[config.mk]
export PLATFORM = ihp-sg13g2
export DESIGN_NAME = register_file
export DESIGN_NICKNAME = d
export VERILOG_FILES = /design/src/rtl/register_file.sv
export SDC_FILE = /design/constraint.sdc
export NUM_CORES = 2
export LEC_CHECK = 0
export BUFFER_PORTS_ARGS = -buffer_cell sg13g2_buf_2
export CORE_MARGIN = 20
export CORE_UTILIZATION = 35
export DETAILED_ROUTE_END_ITERATION = 6
export GPL_ROUTABILITY_DRIVEN = 0
export PLACE_DENSITY_LB_ADDON = 0.15
export SYNTH_ARGS = -nofsm -noshare
export SYNTH_HDL_FRONTEND = slang
export SYNTH_SLANG_ARGS = --single-unit
[constraint.sdc]
create_clock -name clk -period 1.2 [get_ports clk]
set_input_delay 0.06 -clock clk [delete_from_list [all_inputs] [get_ports clk]]
set_output_delay 0.06 -clock clk [all_outputs]
set_load 0.05 [all_outputs]
[src/rtl/register_file.sv]
// 32 x 32-bit register file with two combinational read ports and entry 0 hardwired to zero.
// Optional write-through bypass on the read ports is enabled by defining REGFILE_BYPASS_EN.
module register_file #(
    parameter int DATA_W = 32,
    parameter int ADDR_W = 5
) (
    input  logic              clk,
    input  logic              rst,
    input  logic              RegWrite,
    input  logic [ADDR_W-1:0] WriteReg,
    input  logic [DATA_W-1:0] WriteData,
    input  logic [ADDR_W-1:0] ReadReg1,
    input  logic [ADDR_W-1:0] ReadReg2,
    output logic [DATA_W-1:0] ReadData1,
    output logic [DATA_W-1:0] ReadData2
);

    localparam int DEPTH = 2 ** ADDR_W;

    logic [DATA_W-1:0] mem_q [DEPTH];
    logic              wr_en;

    assign wr_en = RegWrite && (WriteReg != '0);

    // Entry 0 is only ever cleared, so it holds zero from the first reset onward.
    always_ff @(posedge clk) begin
        if (rst) begin
            for (int i = 0; i < DEPTH; i++) begin
                mem_q[i] <= '0;
            end
        end else if (wr_en) begin
            mem_q[WriteReg] <= WriteData;
        end
    end

    logic [DATA_W-1:0] rd1_arr;
    logic [DATA_W-1:0] rd2_arr;

    assign rd1_arr = (ReadReg1 == '0) ? '0 : mem_q[ReadReg1];
    assign rd2_arr = (ReadReg2 == '0) ? '0 : mem_q[ReadReg2];

`ifdef REGFILE_BYPASS_EN
    logic byp_en;

    // wr_en already excludes address 0, so the bypass never exposes a write to entry 0.
    assign byp_en    = wr_en && !rst;
    assign ReadData1 = (byp_en && (ReadReg1 == WriteReg)) ? WriteData : rd1_arr;
    assign ReadData2 = (byp_en && (ReadReg2 == WriteReg)) ? WriteData : rd2_arr;
`else
    assign ReadData1 = rd1_arr;
    assign ReadData2 = rd2_arr;
`endif

endmodule

; ---- Word-level counts from Yosys, hierarchy flattened
; Memories as Yosys holds them, arrays and structs flattened.
; Index checks and enable logic that the tools add are counted.
[totals]
regBits = 0
ramBits = 1024
in_bits = 50
out_inout_bits = 64
elab_cells = 16
mem_count = 1
[memory_table]
columns = name, words, word_bits, rd, rd_ports_with_merged_regs, wr, line_no
row1 = mem_q, 32, 32, 2, 0, 32, 20  ; logic [DATA_W-1:0] mem_q [DEPTH];
[classes]
muxes = 10
n_reduce_logical = 5
[op_table]
columns = operator, n
row1 = two-way mux 32 bit, 3
row2 = OR reduction 32 bit, 1
row3 = zero test 5 bit, 2
row4 = two-way mux 1 bit, 6
row5 = two-way mux 5 bit, 1
row6 = nonzero test 5 bit, 1
row7 = logical AND 1 bit, 1

; ---- Longest topological paths before layout
[logic_depth]
depth_word = 7
ltp_mapped = 10
ltp_nobuf = 5

; ---- Least setup slack after synthesis
; OpenSTA, ideal clock, no wires.
[synth_path]
kind = input-to-output
from = in ReadReg1[1]
to = out ReadData1[21]
arrival_ps = 1204
required_ps = 1140
slack_ps = -64
stages = 8
n_path_buf = 4
cell_sequence = buf_8 -> nor3_2 -> buf_8 -> and2_1 -> buf_2 -> buf_8 -> a221oi_1 -> a221oi_1
[synth_between]
elab_chain_cells = 2
elab_cells_between_ends = 3
cone_classes = mux: 1 / reduce/logical: 1 / memory: 1
[synth_rtl]
columns = item, line_no
row1 = from (decl), 12  ; input logic [ADDR_W-1:0] ReadReg1,
row2 = memory (32 x 32 bit) or zero test 5 bit (tied branches), n/a
row3 = two-way mux 32 bit (*), 39  ; assign rd1_arr = (ReadReg1 == '0) ? '0 : mem_q[ReadReg1];
row4 = to (decl), 14  ; output logic [DATA_W-1:0] ReadData1,
; Mark *: on every way between the ends. The rest lies on a longest branch, timed or not.

==> flow_summary.yaml <==
outcome:
  status: "finished, violations left"
  violations: "fanout limit, setup timing"
yosys:
  netlist_area_um2: 114000
  synth_comb_area_leader: "multiplexers"
  synth_cell_type_count: 36
  ys_ff_latch: 992
  ys_seq_area_frac: 0.426
  ys_warn_count: 1
  yosys-top-cells-area: "dfrbpq_1, mux4_1, o21ai_1"
  synth.most_common_cell: "dfrbpq_1"
  avgSynthCellArea_um2: 19.2
  synth_mux_area_frac: 0.189
  synth_top_area_cell: "dfrbpq_1"
  synth_flop_cell: "dfrbpq_1"
  synth_compound_area_frac: 0.0963
  synth_top_cell_area_share: 0.426
  synth-xor-area-share: 0
  synthTopCellsByCount: "dfrbpq_1, o21ai_1, nand2b_1"
  syn_inst: 5927
  synth_simple_gate_area_frac: 0.181
global_route:
  grt_max_degree: 17
  grt_usage: 0.103
  grt-busiest-layer: "Metal2"
  grtUsagemetal2: 0.234
  grt_use_metal3: 0.181
  grt_overflow: 0
  antenna_found_initial: 9
  grt_pass1_vias: 50500
  metal4_usage: 0.00237
  grt_pass1_wl_um: 429000
cts:
  htreeDepth: 5
  clock-sinks: 992
  numCtsBuffers: 173
  cts_max_path_buffers: 4
  clockRootBuffer: "buf_16"
  clock_latency_ps: 440
  cts_tree: "built"
  cts.clk_slew.worst_paths_ps: 20
cells_and_area:
  fillers: 19200
  top_register: "mem_q"
  fin_util: 0.437
  reg.largest.list: "mem_q (992)"
  largest_reg_flops: 992
  drive_above_1_share: 0.201
  finalNetCount: 8131
  register_area_um2: 49000
  area_growth_pct: 24.0
  multi_input_area_um2: 53300
sta:
  final_max_slew_viol_count: 0
  rsz0062_at_grt: "yes"
  fmax_ghz: 0.555
  period_minus_slack_ps: 1800
  layout_setup_ws_ps: -600
  worst_pin_slew_ps: 498
  setup_tns_ps: -22480
  hold_viol: 0
  max_slew_margin: 0.801
  setup_viol: 64
  fin_crit_sh: 1.50
  drv_fanout: 1
  worst_clock_skew_ps: 0
critical_path:
  worstSetupStartpointType: "flop"
  timing.rr.end: "mem_q[29][14]"
  crit_path_end_kind: "primary output"
  required_ps: 1140
  r2r_slack_ps: 540
  cp_max_fo: 3
  r2r_start: "mem_q[29][14]"
  critPathKind: "reg2out"
  ff2ff_path_depth: 5
  worstPathArrival_ps: 1740
power:
  seq_power_share: 0.531
  p_sw_w: 0.0147
  pwr_density_cell_nw_per_um2: 603
  power.internal_w: 0.0705
  clkPwrFrac: 0.384
  leakagePower_nw: 12400
  switching_share: 0.173
  vdd_ir_drop_max_mv: 31.4
  combPwrFrac: 0.084
floorplan:
  initial_core_util: 0.353
  row_count: 150
  die-area_um2: 373000
  die_h_um: 611
  num_tap_cells: 0
  boundaryPins: 114
  core-area_um2: 323000
  die_w_um: 611
detailed_routing:
  ant_nets: 0
  drt-pass1-iter-count: 5
  drt-total-wl_um: 305000
  drc: 0
  vias_per_cell: 6.05
  vias: 48900
  dr.first_iter.drc_count: 2670
  avgRoutedWirePerCell_um: 37.7
min_path:
  min_path_cells: 7
  hp-class: "in2reg"
  min-delay-start: "WriteReg[1]"
  holdPathEnd: "mem_q[30][16]"
job:
  max_cap_violations: 0
placed_design:
  numPortBuffers: 113
  place_hpwl_um: 238000
## metal layers
metal,part of all wire,wire [um],vias up
Metal1,-,-,25200
Metal2,0.50,153000,22800
Metal3,0.47,145000,843
Metal4,0.023,6890,23
Metal5,0.00063,191,-
## layout by cell type, fill, tap and decap left out, types with 273 or more instances in the layout
cell type and count:
nand2_2 273, mux2_1 313, buf_16 278, mux4_1 414
buf_8 367, nand2b_1 938, buf_1 748, tiehi 992
nand2_1 736, buf_2 287, dfrbpq_1 753, o21ai_1 972
## logic make-up (layout without fill, tap and decap cells)
logic type / count (synthesis) / count (layout)
muxes: 730 / 730
DFF: 992 / 992
AOI/OAI and AO/OA: 1154 / 1154
and+or+nand+nor: 2361 / 2361
buffers and inverters: 689 / 1854
other: 1 / 995
## worst max-delay path, stage by stage, from the launching register on
cell      delay (ps)
dfrbpq_1         200
mux4_1           180
nand2_1           60
nand4_1           70
o21ai_1           50
a221oi_1         410
buf_4            240
buf_16            90
## power by group through the flow
stage / clock network, W / registers (W) / logic (W)
finish: 0.0328 / 0.0453 / 0.00719
global route: 0.0344 / 0.0453 / 0.00764
CTS: 0.0331 / 0.0452 / 0.00715
detailed placement: 0 / 0.0456 / 0.00685
global placement: 0 / 0.0456 / 0.00684
floorplan: 0 / 0.0455 / 0.00476
## stage by stage
step / hold slack (ps) / std cells / power [W] / instance area [um^2] / setup slack [ps]
4_1_cts: 14.1 / 8050 / 0.0855 / 141000 / -792
5_1_grt: 44.5 / 8085 / 0.0872 / 141000 / -874
3_5_place_dp: 286 / 7781 / 0.0524 / 130000 / -887
6_report: 119 / 8086 / 0.0852 / 141000 / -600
2_1_floorplan: 235 / 6918 / 0.0503 / 121000 / -50.3
3_3_place_gp: 286 / 7778 / 0.0524 / 130000 / -771
## worst max-delay path by stage
stage	startpoint	end	slack, ps	cells after the start
4_1_cts	mem_q[27][6]	ReadData1[6]	-790	6
5_1_grt	mem_q[31][6]	ReadData1[6]	-870	6
2_1_floorplan	ReadReg1[2]	ReadData1[24]	-50	9
6_report	mem_q[5][6]	ReadData1[6]	-600	7
3_5_place_dp	ReadReg1[0]	ReadData1[24]	-890	11
3_3_place_gp	ReadReg1[2]	ReadData1[6]	-770	10
## cell type report
cell class	instances	share of cell area
multi-input cells	4245	0.377
flip-flops and latches	992	0.347
repair buffers	1667	0.168
clock buffers	177	0.0568
tie cells	992	0.0509
inverters	10	0.000411
diodes	3	0.000116
## repair_timing
item,in CTS,in global routing
resized for setup,351,114
endpoints found under the setup margin,64,64
hold buffers,32,0
hold endpoints to repair,817,0
setup buffers,65,36
pin swaps,124,89
Note: power is estimated with default switching activity, not from simulation.
